===== config.mk =====
export PLATFORM = asap7
export DESIGN_NAME = datapath_sequencer
export DESIGN_NICKNAME = d
export VERILOG_FILES = /design/src/rtl/datapath_sequencer.sv
export SDC_FILE = /design/constraint.sdc
export NUM_CORES = 1
export LEC_CHECK = 0
export ABC_AREA = 0
export CAP_MARGIN = 20
export CORE_MARGIN = 0.75
export CORE_UTILIZATION = 58
export CORNER = WC
export CTS_CLUSTER_SIZE = 16
export DETAILED_ROUTE_END_ITERATION = 8
export DONT_BUFFER_PORTS = 1
export GPL_TIMING_DRIVEN = 0
export PLACE_DENSITY = 0.85
export SYNTH_ARGS = -nofsm -noshare
export SYNTH_HDL_FRONTEND = slang
export SYNTH_SLANG_ARGS = --single-unit

===== constraint.sdc =====
# times in ps, capacitances in fF
create_clock -name clk -period 395 [get_ports clk]
set_clock_uncertainty 15 [all_clocks]
set_input_delay 39.5 -clock clk [delete_from_list [all_inputs] [get_ports clk]]
set_output_delay 39.5 -clock clk [all_outputs]
set_load 0.5 [all_outputs]

===== src/rtl/datapath_sequencer.sv =====
// datapath_sequencer: issues a loadable program of (instr, operand) pairs to an 8-bit ALU datapath
//   clk, rst_n (async, active-low)
//   prog_we/prog_addr/prog_data : program store write port, accepted only in IDLE
//   start/length                : run request, length 1..DEPTH
//   dp_instr/dp_data_in/dp_valid: issue port to the datapath, dp_data_out: its result
//   result, step_idx, busy, done, err : status
module datapath_sequencer #(
  parameter int DEPTH = 16,
  parameter int LAT = 1
) (
  input  logic        clk,
  input  logic        rst_n,
  input  logic        prog_we,
  input  logic [3:0]  prog_addr,
  input  logic [15:0] prog_data,
  input  logic        start,
  input  logic [4:0]  length,
  output logic [7:0]  dp_instr,
  output logic [7:0]  dp_data_in,
  output logic        dp_valid,
  input  logic [7:0]  dp_data_out,
  output logic [7:0]  result,
  output logic [3:0]  step_idx,
  output logic        busy,
  output logic        done,
  output logic        err
);
  typedef enum logic [1:0] {IDLE, ISSUE, WAIT, DONE} state_t;
  state_t state, state_nx;
  logic [15:0] mem [DEPTH];
  logic [15:0] cur;
  logic [2:0]  cnt;
  logic [4:0]  len;
  logic        len_ok, accept, last_wait, last_step;
  assign len_ok    = (length != 5'd0) && (length <= 5'(DEPTH));
  assign accept    = (state == IDLE) && start && len_ok;
  assign last_wait = cnt == 3'd1;
  assign last_step = ({1'b0, step_idx} + 5'd1) == len;
  assign cur       = mem[step_idx];
  assign dp_valid   = state == ISSUE;
  assign dp_instr   = dp_valid ? cur[15:8] : 8'd0;
  assign dp_data_in = dp_valid ? cur[7:0] : 8'd0;
  assign busy       = (state == ISSUE) || (state == WAIT);
  assign done       = state == DONE;
  always_comb begin
    state_nx = IDLE;
    case (state)
      IDLE:    state_nx = accept ? ISSUE : IDLE;
      ISSUE:   state_nx = WAIT;
      WAIT:    state_nx = last_wait ? (last_step ? DONE : ISSUE) : WAIT;
      default: state_nx = IDLE;
    endcase
  end
  always_ff @(posedge clk or negedge rst_n)
    if (!rst_n) state <= IDLE;
    else state <= state_nx;
  always_ff @(posedge clk or negedge rst_n)
    if (!rst_n) begin
      cnt      <= '0;
      len      <= '0;
      step_idx <= '0;
      result   <= '0;
      err      <= 1'b0;
      for (int i = 0; i < DEPTH; i++) mem[i] <= '0;
    end else begin
      // a write outside IDLE and a bad-length start in IDLE are both rejected commands
      err <= (prog_we && (state != IDLE)) || ((state == IDLE) && start && !len_ok);
      if (prog_we && (state == IDLE)) mem[prog_addr] <= prog_data;
      if (accept) begin
        len      <= length;
        step_idx <= '0;
      end
      if (state == ISSUE) cnt <= 3'(LAT);
      if (state == WAIT) begin
        cnt <= cnt - 3'd1;
        if (last_wait) begin
          result <= dp_data_out;
          if (!last_step) step_idx <= step_idx + 4'd1;
        end
      end
    end
endmodule


==> flow_summary.json, run 1 <==
{
  "cts-root-buf": "BUFx4",
  "ys_types": 34,
  "tightest_slew_ps": 277,
  "violations": "negative setup slack",
  "drcViolationCount": 0,
  "worst_setup_path_startpoint": "step_idx[1]",
  "n_antenna_cell": 0,
  "die-area_um2": 434,
  "grt_pass1_vias": 15652,
  "overflow": 0,
  "outcome": "finished with violations",
  "place_ws_ps": -101,
  "synth-seq-cells": 279,
  "cts_buffers": 35,
  "drt_first_pass_iters": 4,
  "first_iter_violations": 734,
  "ant_nets": 0,
  "p_total_mw": 3.94,
  "rsz0062_at_grt": "yes",
  "initial_core_util_pct": 58.7,
  "worstSetupPathType": "flop to primary output",
  "wl_per_cell_um": 3.37,
  "period_needed_ps": 634,
  "clock_latency_ps": 150,
  "end_kind": "primary output",
  "fmax_mhz": 1580,
  "clkTransAtPathRegs_ps": 25,
  "busiest_layer": "M2",
  "syn_area_per_cell_um2": 0.140,
  "gp_congestion": 0.642,
  "seq_area_frac_synth_pct": 48.8,
  "die_w_um": 20.8,
  "io_buffers": 0,
  "vias": 19340,
  "m2_usage_pct": 38.3,
  "min_path_type": "input pin to async pin",
  "fillCellCount": 1141,
  "worstPathMaxFanout": 10,
  "r2r-start": "step_idx[0]",
  "grt_max_degree": 280,
  "grtUsageTotal_pct": 18.5,
  "nets": 2161,
  "finalCritPeriodShare_pct": 161,
  "ctsLongestPathBuffers": 3,
  "dieHeight_um": 20.8,
  "fin_setup_tns_ps": -18311,
  "drive_gt1_share_pct": 44.5,
  "syn_area_um2": 217,
  "start_kind": "flop",
  "max_cap_violations": 0,
  "finalWorstSetupSlack_ps": -239,
  "core_area_um2": 370,
  "clkSinkCount": 279,
  "synth_warnings": 1,
  "viasPerCell": 8.46,
  "grt_pass1_wl_mm": 9.61,
  "drv_slew": 0,
  "power.density_nw_per_um2": 13600,
  "grtUsagem4_pct": 8.98,
  "use_m3_pct": 37.2,
  "syn2layout_area_growth_pct": 33.7,
  "dp_hpwl_mm": 4.11,
  "slew_headroom_pct": 13.4,
  "worstPathRequired_ps": 341,
  "hold_viol_final": 0,
  "h-tree-depth": 2,
  "cts_tree": "done",
  "power_leakage_nw": 3420,
  "peakVddDrop_uv": 4350,
  "final_cell_mix": "DFFASRHQNx1, TIEHIx1, BUFx2",
  "drt_wl_total_mm": 7.71,
  "rows": 71,
  "utilization_pct": 78.4,
  "syn_inst": 1553,
  "crit_arrival_ps": 580,
  "io_pins": 69,
  "hold_slack_ps": 7.16,
  "setup_viol": 288
}
==> repair_timing <==
item | 4_1_cts | 5_1_grt
setup buffers | 44 | 30
gates cloned | 27 | 14
gates resized for setup | 324 | 275
hold endpoints to repair | 554 | 283
pin swaps | 25 | 32
endpoints found under the setup margin | 276 | 288
hold buffers | 132 | 11
==> registers in the layout, summed over array words and instances, names as in the netlist <==
signal and cells:
mem 256, cnt 3, err 1, len 5, result 8, state 2, step_idx 4
==> synthesized netlist by cell type <==
library cell    n  area (µm²)
DFFASRHQNx1   279         106
NAND2x1       231        20.2
AO21x1        179        15.7
INVx1         157        6.87
OA21x2        143        14.6
NOR2x1        139        12.2
OA211x2       129        15.0
BUFx2          95        6.93
OR3x1          70        6.12
AND3x1         47        4.11
BUFx3          26        2.27
AND2x2         15        1.31
AND5x1          4       0.467
BUFx6f          4       0.583
AO22x1          3       0.394
BUFx4f          3       0.350
OR2x2           3       0.262
OR4x1           3       0.306
XNOR2x2         3       0.481
AND2x4          2       0.292
AO221x1         2       0.292
AO32x1          2       0.233
XNOR2x1         2       0.350
XOR2x2          2       0.321
AO221x2         1       0.160
AO31x2          1       0.233
AOI211x1        1       0.175
AOI221x1        1       0.204
AOI22x1         1       0.146
INVx2           1      0.0583
NAND2x2         1       0.146
NAND3x1         1       0.160
OAI21x1         1       0.117
TIEHIx1         1      0.0437
==> layout make-up <==
cell class	instances	area (µm²)	area share (%)
Sequential cell	279	106	36.5
Tap cell	142	4.14	1.43
Timing Repair Buffer	258	26.7	9.22
Clock buffer	56	7.83	2.70
Buffer	126	18.7	6.46
Tie cell	279	12.2	4.21
Inverter	158	7.26	2.51
Clock inverter	1	0.0729	0.0252
Multi-Input combinational cell	987	107	37.0
==> worst max-delay path, stage by stage (launching register included) <==
cell,delay (ps)
DFFASRHQNx1,125
BUFx6f,53
BUFx3,41
OA211x2,63
OR3x1,63
AND3x1,36
OA21x2,44
==> per-stage QoR <==
| step | cells | instance area (µm²) |
|---|---|---|
| finish | 2286 | 290 |
| global route | 2286 | 290 |
| CTS | 2233 | 271 |
| detailed placement | 1973 | 234 |
| global placement | 1973 | 234 |
| floorplan | 1831 | 230 |
==> cell families (layout without fill, tap and decap cells) <==
group	Yosys count	after routing	synth area share (%)
and+or+nand+nor	516	516	21.0
AOI/OAI and AO/OA	464	464	21.8
buffers and inverters	286	599	7.87
DFF	279	279	48.8
other	1	279	0.0202
xor gates and xnor gates	7	7	0.531
==> where the power goes <==
group          switching, mW  leakage [nW]  internal (mW)
registers              0.349           721           1.17
logic                  0.823          2550           1.07
clock network          0.241           141          0.284
==> worst paths after layout <==
kind | cells past startpoint | slack (ps) | to
worst max-delay path | 6 | -239 | dp_data_in[1]
worst min-delay path | 7 | 7 | mem[226]
worst max register to register | 8 | -116 | step_idx[1]
worst min register to register | 2 | 87 | mem[173]
max in group asynchronous | 8 | 207 | mem[33]
min in group clk | 5 | 9 | mem[45]
==> metal layers <==
layer	up-vias	routed length (µm)	share of wire, %
M7	-	15	0.19
M3	2772	3640	47
M1	5996	-	-
M4	554	1650	21
M5	50	630	8.2
M6	6	37	0.48
M2	9962	1730	22
(Power assumes the default switching activity.)
==> inputs of run 2 (changes only) <==
- CELL_PAD_IN_SITES_DETAIL_PLACEMENT: not set -> 0
- CELL_PAD_IN_SITES_GLOBAL_PLACEMENT: not set -> 1
- CORE_UTILIZATION: 58 -> 47
- PLACE_DENSITY: 0.85 -> 0.84
==> flow_summary.json, run 2 (synthesis results as in run 1) <==
{
  "place_ws_ps": -110,
  "grtUsageTotal_pct": 15.0,
  "overflow": 0,
  "crit_buf_inv": 3,
  "period_needed_ps": 616,
  "io_buffers": 0,
  "ctsLongestPathBuffers": 3,
  "wl_per_cell_um": 3.06,
  "dp_hpwl_mm": 4.35,
  "grt_max_degree": 280,
  "drive_gt1_share_pct": 41.7,
  "clock_latency_ps": 130,
  "viasPerCell": 7.74,
  "cts-root-buf": "BUFx8",
  "core_area_um2": 457,
  "fin_cells": 2230,
  "switching_share_pct": 34.2,
  "cts_tree": "done",
  "peakVddDrop_uv": 6950,
  "start_kind": "flop",
  "fin_setup_tns_ps": -17492,
  "worstSetupPathType": "flop to primary output",
  "rsz0062_at_grt": "yes",
  "vias": 17268,
  "cp_top_family": "flip-flops",
  "slew_headroom_pct": 20.8,
  "nets": 2109,
  "top_register": "mem",
  "hold_slack_ps": 4.67,
  "path_cells": "INVx2 -> BUFx6f -> BUFx12f -> OA211x2 -> OR3x1 -> AND3x1 -> OA21x2",
  "drt_first_pass_iters": 4,
  "die_w_um": 23.0,
  "worstPathMaxFanout": 10,
  "fmax_mhz": 1620,
  "power.density_nw_per_um2": 13400,
  "clkTransAtPathRegs_ps": 22,
  "gp_congestion": 0.651,
  "worstPathRequired_ps": 341,
  "end_kind": "primary output",
  "n_antenna_cell": 0,
  "grt_pass1_vias": 14978,
  "reg_top3": "mem x256, result x8, len x5",
  "clkSinkCount": 279,
  "seqPwrFrac_pct": 39.1,
  "drv_slew": 0,
  "die-area_um2": 528,
  "min_path_type": "input pin to flop",
  "p_switching_mw": 1.30,
  "outcome": "finished with violations",
  "syn2layout_area_growth_pct": 31.5,
  "worstSetupPathDepth": 7,
  "largest_reg_flops": 256,
  "drcViolationCount": 0,
  "violations": "negative setup slack",
  "io_pins": 69,
  "reg2regPathDepth": 9,
  "place_area_um2": 235,
  "hold-path-cell-count": 5,
  "finish.instance_area_um2": 285,
  "p_clk_share_pct": 13.1,
  "h-tree-depth": 1,
  "hold_viol_final": 0,
  "finalCritPeriodShare_pct": 156,
  "ant_nets": 0,
  "rows": 79,
  "pwr-share-comb_pct": 47.8,
  "p_int_mw": 2.51,
  "crit_path_max_incr_delay_ps": 120,
  "p_total_mw": 3.81,
  "finalWorstSetupSlack_ps": -221,
  "setup_viol": 281,
  "crit_arrival_ps": 561,
  "initial_core_util_pct": 47.4,
  "utilization_pct": 62.4,
  "dieHeight_um": 23.0,
  "tightest_slew_ps": 253,
  "first_iter_violations": 581,
  "max_cap_violations": 0,
  "cts_buffers": 21,
  "drt_wl_total_mm": 6.82,
  "power_leakage_nw": 3340,
  "final_cell_mix": "DFFASRHQNx1, TIEHIx1, AO21x1",
  "dp.cells": 1989,
  "critical_path.slowest_cell": "DFFASRHQNx1",
  "grt_pass1_wl_mm": 9.56
}
==> run 2: layout make-up <==
| type | instances | area, µm² |
|---|---|---|
| fill | 2166 | 172 |
| sequential | 279 | 106 |
| multi-input combinational | 987 | 106 |
| timing repair buffer | 221 | 23.5 |
| buffer | 125 | 19.6 |
| tie | 279 | 12.2 |
| inverter | 158 | 7.19 |
| clock buffer | 22 | 6.37 |
| tap | 158 | 4.61 |
| clock inverter | 1 | 0.321 |
==> run 2: path summary, 6_finish.rpt <==
path	startpoint	to	slack, ps
setup / recovery	step_idx[1]	dp_instr[6]	-221
hold / removal	dp_data_out[2]	result[2]	5
setup reg to reg	step_idx[0]	step_idx[1]	-110
hold reg to reg	mem[237]	mem[237]	88
max in group asynchronous	rst_n	result[4]	217
min in group asynchronous	rst_n	mem[6]	16
==> run 2: timing repair <==
action                                  4_1_cts  5_1_grt
pin swaps                                    34       40
resized for setup                           424      159
setup buffers                                57       18
hold buffers                                102        7
endpoints found under the setup margin      277      285
endpoints found under the hold margin       552      279
gates cloned                                 31        6
==> run 2: metal layers <==
layer | wire, µm | up-vias | global-route usage (%) | share of wire (%)
M1 | - | 5872 | - | -
M2 | 2130 | 9667 | 34.1 | 31
M3 | 3340 | 1558 | 30.5 | 49
M4 | 1070 | 154 | 5.22 | 16
M5 | 236 | 13 | 3.48 | 3.5
M6 | 23 | 4 | 0.141 | 0.34
M7 | 14 | - | 0.487 | 0.21
==> run 2: worst register-to-register path, stage by stage, from the launching register on <==
cell and delay, ps:
DFFASRHQNx1 93, BUFx3 47, BUFx6f 38, BUFx6f 29, BUFx6f 25, OR3x1 56, AOI22x1 29, AO221x2 57
OA21x2 43, AO221x1 45
==> run 2: power by group through the flow <==
stage                     sequential, mW  clock, mW  combinational [mW]
final                               1.49      0.500                1.82
after global routing                1.51      0.520                1.87
after CTS                           1.45      0.499                1.69
after detailed placement            1.43          0                1.47
after global placement              1.43          0                1.45
after floorplan                     1.40          0                1.26
==> inputs of run 3 (changes only) <==
- ABC_CLOCK_PERIOD_IN_PS: not set -> 395
- CELL_PAD_IN_SITES_DETAIL_PLACEMENT: 0 -> 1
==> flow_summary.json, run 3 (synthesis results as in run 1) <==
{
  "die-area_um2": 528,
  "wl_m2_mm": 2.27,
  "grt_max_degree": 280,
  "start_kind": "flop",
  "largest_reg_flops": 256,
  "crit_arrival_ps": 578,
  "rows": 79,
  "critical_path.slowest_cell": "DFFASRHQNx1",
  "max_cap_violations": 0,
  "violations": "negative setup slack",
  "crit_path_max_incr_delay_ps": 123,
  "outcome": "finished with violations",
  "power_leakage_nw": 3430,
  "io_buffers": 0,
  "period_needed_ps": 632,
  "min_path_type": "input pin to async pin",
  "finalWorstSetupSlack_ps": -237,
  "final_cell_mix": "DFFASRHQNx1, TIEHIx1, AO21x1",
  "drcViolationCount": 0,
  "overflow": 0,
  "core_area_um2": 457,
  "ant_nets": 0,
  "tightest_slew_ps": 307,
  "vias": 18719,
  "first_iter_violations": 628,
  "syn2layout_area_growth_pct": 33.0,
  "drv_slew": 0,
  "slew_headroom_pct": 4.22,
  "ctsLongestPathBuffers": 3,
  "viasPerCell": 8.33,
  "worstPathRequired_ps": 341,
  "die_w_um": 23.0,
  "wl_per_cell_um": 3.76,
  "peakVddDrop_uv": 8620,
  "cts_tree": "done",
  "hold_slack_ps": 2.61,
  "fin_setup_tns_ps": -21797,
  "path_cells": "INVx2 -> BUFx6f -> BUFx12f -> OA211x2 -> OR3x1 -> AND3x1 -> OA21x2",
  "grtUsageTotal_pct": 17.2,
  "grt_pass1_vias": 16426,
  "setup_viol": 295,
  "dieHeight_um": 23.0,
  "finalCritPeriodShare_pct": 160,
  "dp_hpwl_mm": 4.58,
  "power.density_nw_per_um2": 13700,
  "reg_top3": "mem x256, result x8, len x5",
  "nets": 2128,
  "drt_wl_total_mm": 8.45,
  "top_register": "mem",
  "worstPathMaxFanout": 6,
  "cts_buffers": 21,
  "worstSetupPathType": "flop to primary output",
  "io_pins": 69,
  "wl_m4_mm": 1.37,
  "end_kind": "primary output",
  "rsz0062_at_grt": "yes",
  "drt_first_pass_iters": 6,
  "cts-root-buf": "BUFx8",
  "clkSinkCount": 279,
  "clkTransAtPathRegs_ps": 21,
  "n_antenna_cell": 0,
  "gp_congestion": 0.651,
  "wl_m3_mm": 4.18,
  "p_total_mw": 3.95,
  "hold_viol_final": 0,
  "initial_core_util_pct": 47.4,
  "grt_pass1_wl_mm": 10.9,
  "fmax_mhz": 1580,
  "h-tree-depth": 1,
  "drive_gt1_share_pct": 43.6,
  "clock_latency_ps": 130
}
[run 3: changes by cell type in the layout (fill, tap and decap cells not counted), sizes merged]
cell	previous run	this run
BUF	368	386
[run 3: metrics by stage]
step	instance area [µm²]	worst slack (ps)	std cells	util (%)
detailed placement	235	-115	1989	51.4
CTS	276	-209	2204	60.3
global route	288	-232	2248	63.1
finish	288	-237	2248	63.1
global placement	235	-111	1989	51.4
floorplan	230	-34.7	1831	-
[run 3: path summary, 6_finish.rpt]
| path | startpoint | to | slack (ps) | cells after the start |
|---|---|---|---|---|
| max in group asynchronous | rst_n | result[0] | 112 | 7 |
| hold reg to reg | mem[237] | mem[237] | 89 | 2 |
| setup / recovery | step_idx[1] | dp_data_in[2] | -237 | 7 |
| hold / removal | rst_n | mem[220] | 3 | 5 |
| setup reg to reg | step_idx[1] | state[1] | -121 | 8 |
| min in group clk | prog_addr[3] | mem[240] | 4 | 4 |
[run 3: worst max-delay path, delay by kind of cell, from the launching register on]
kind	cells	cell delay [ps]
flip-flops	1	123
buffers and inverters	3	115
AND/OR/NAND/NOR	2	105
AO/OA/AOI/OAI	2	97
[run 3: where the power goes]
part           switching, mW  internal, mW  total, mW
Clock                  0.241         0.266      0.507
Sequential             0.352          1.18       1.53
Combinational          0.841          1.07       1.92
Total                   1.43          2.51       3.95
[run 3: what timing repair did]
item	in CTS	in global routing
pin swaps	46	29
setup buffers	57	32
hold endpoints to repair	552	192
setup endpoints to repair	280	298
gates cloned	36	10
gates resized for setup	450	185
hold buffers	103	7
[run 3: metal layers]
metal / track usage [%] / vias to the layer above / part of all wire [%]
M7: 0.636 / - / 0.49
M6: 0.0117 / 12 / 0.047
M4: 5.91 / 319 / 16
M1: - / 5909 / -
M5: 5.87 / 16 / 6.9
M2: 36.2 / 10445 / 27
M3: 35.9 / 2018 / 49
[run 3: final cells by class]
class	count	area (µm²)
multi-input cells	987	108
flip-flops and latches	279	106
plain buffers	122	18.0
clock inverters	1	0.350
well taps	158	4.61
tie cells	279	12.2
clock buffers	21	6.30
inverters	158	7.22
repair buffers	243	26.4
fillers	3033	169
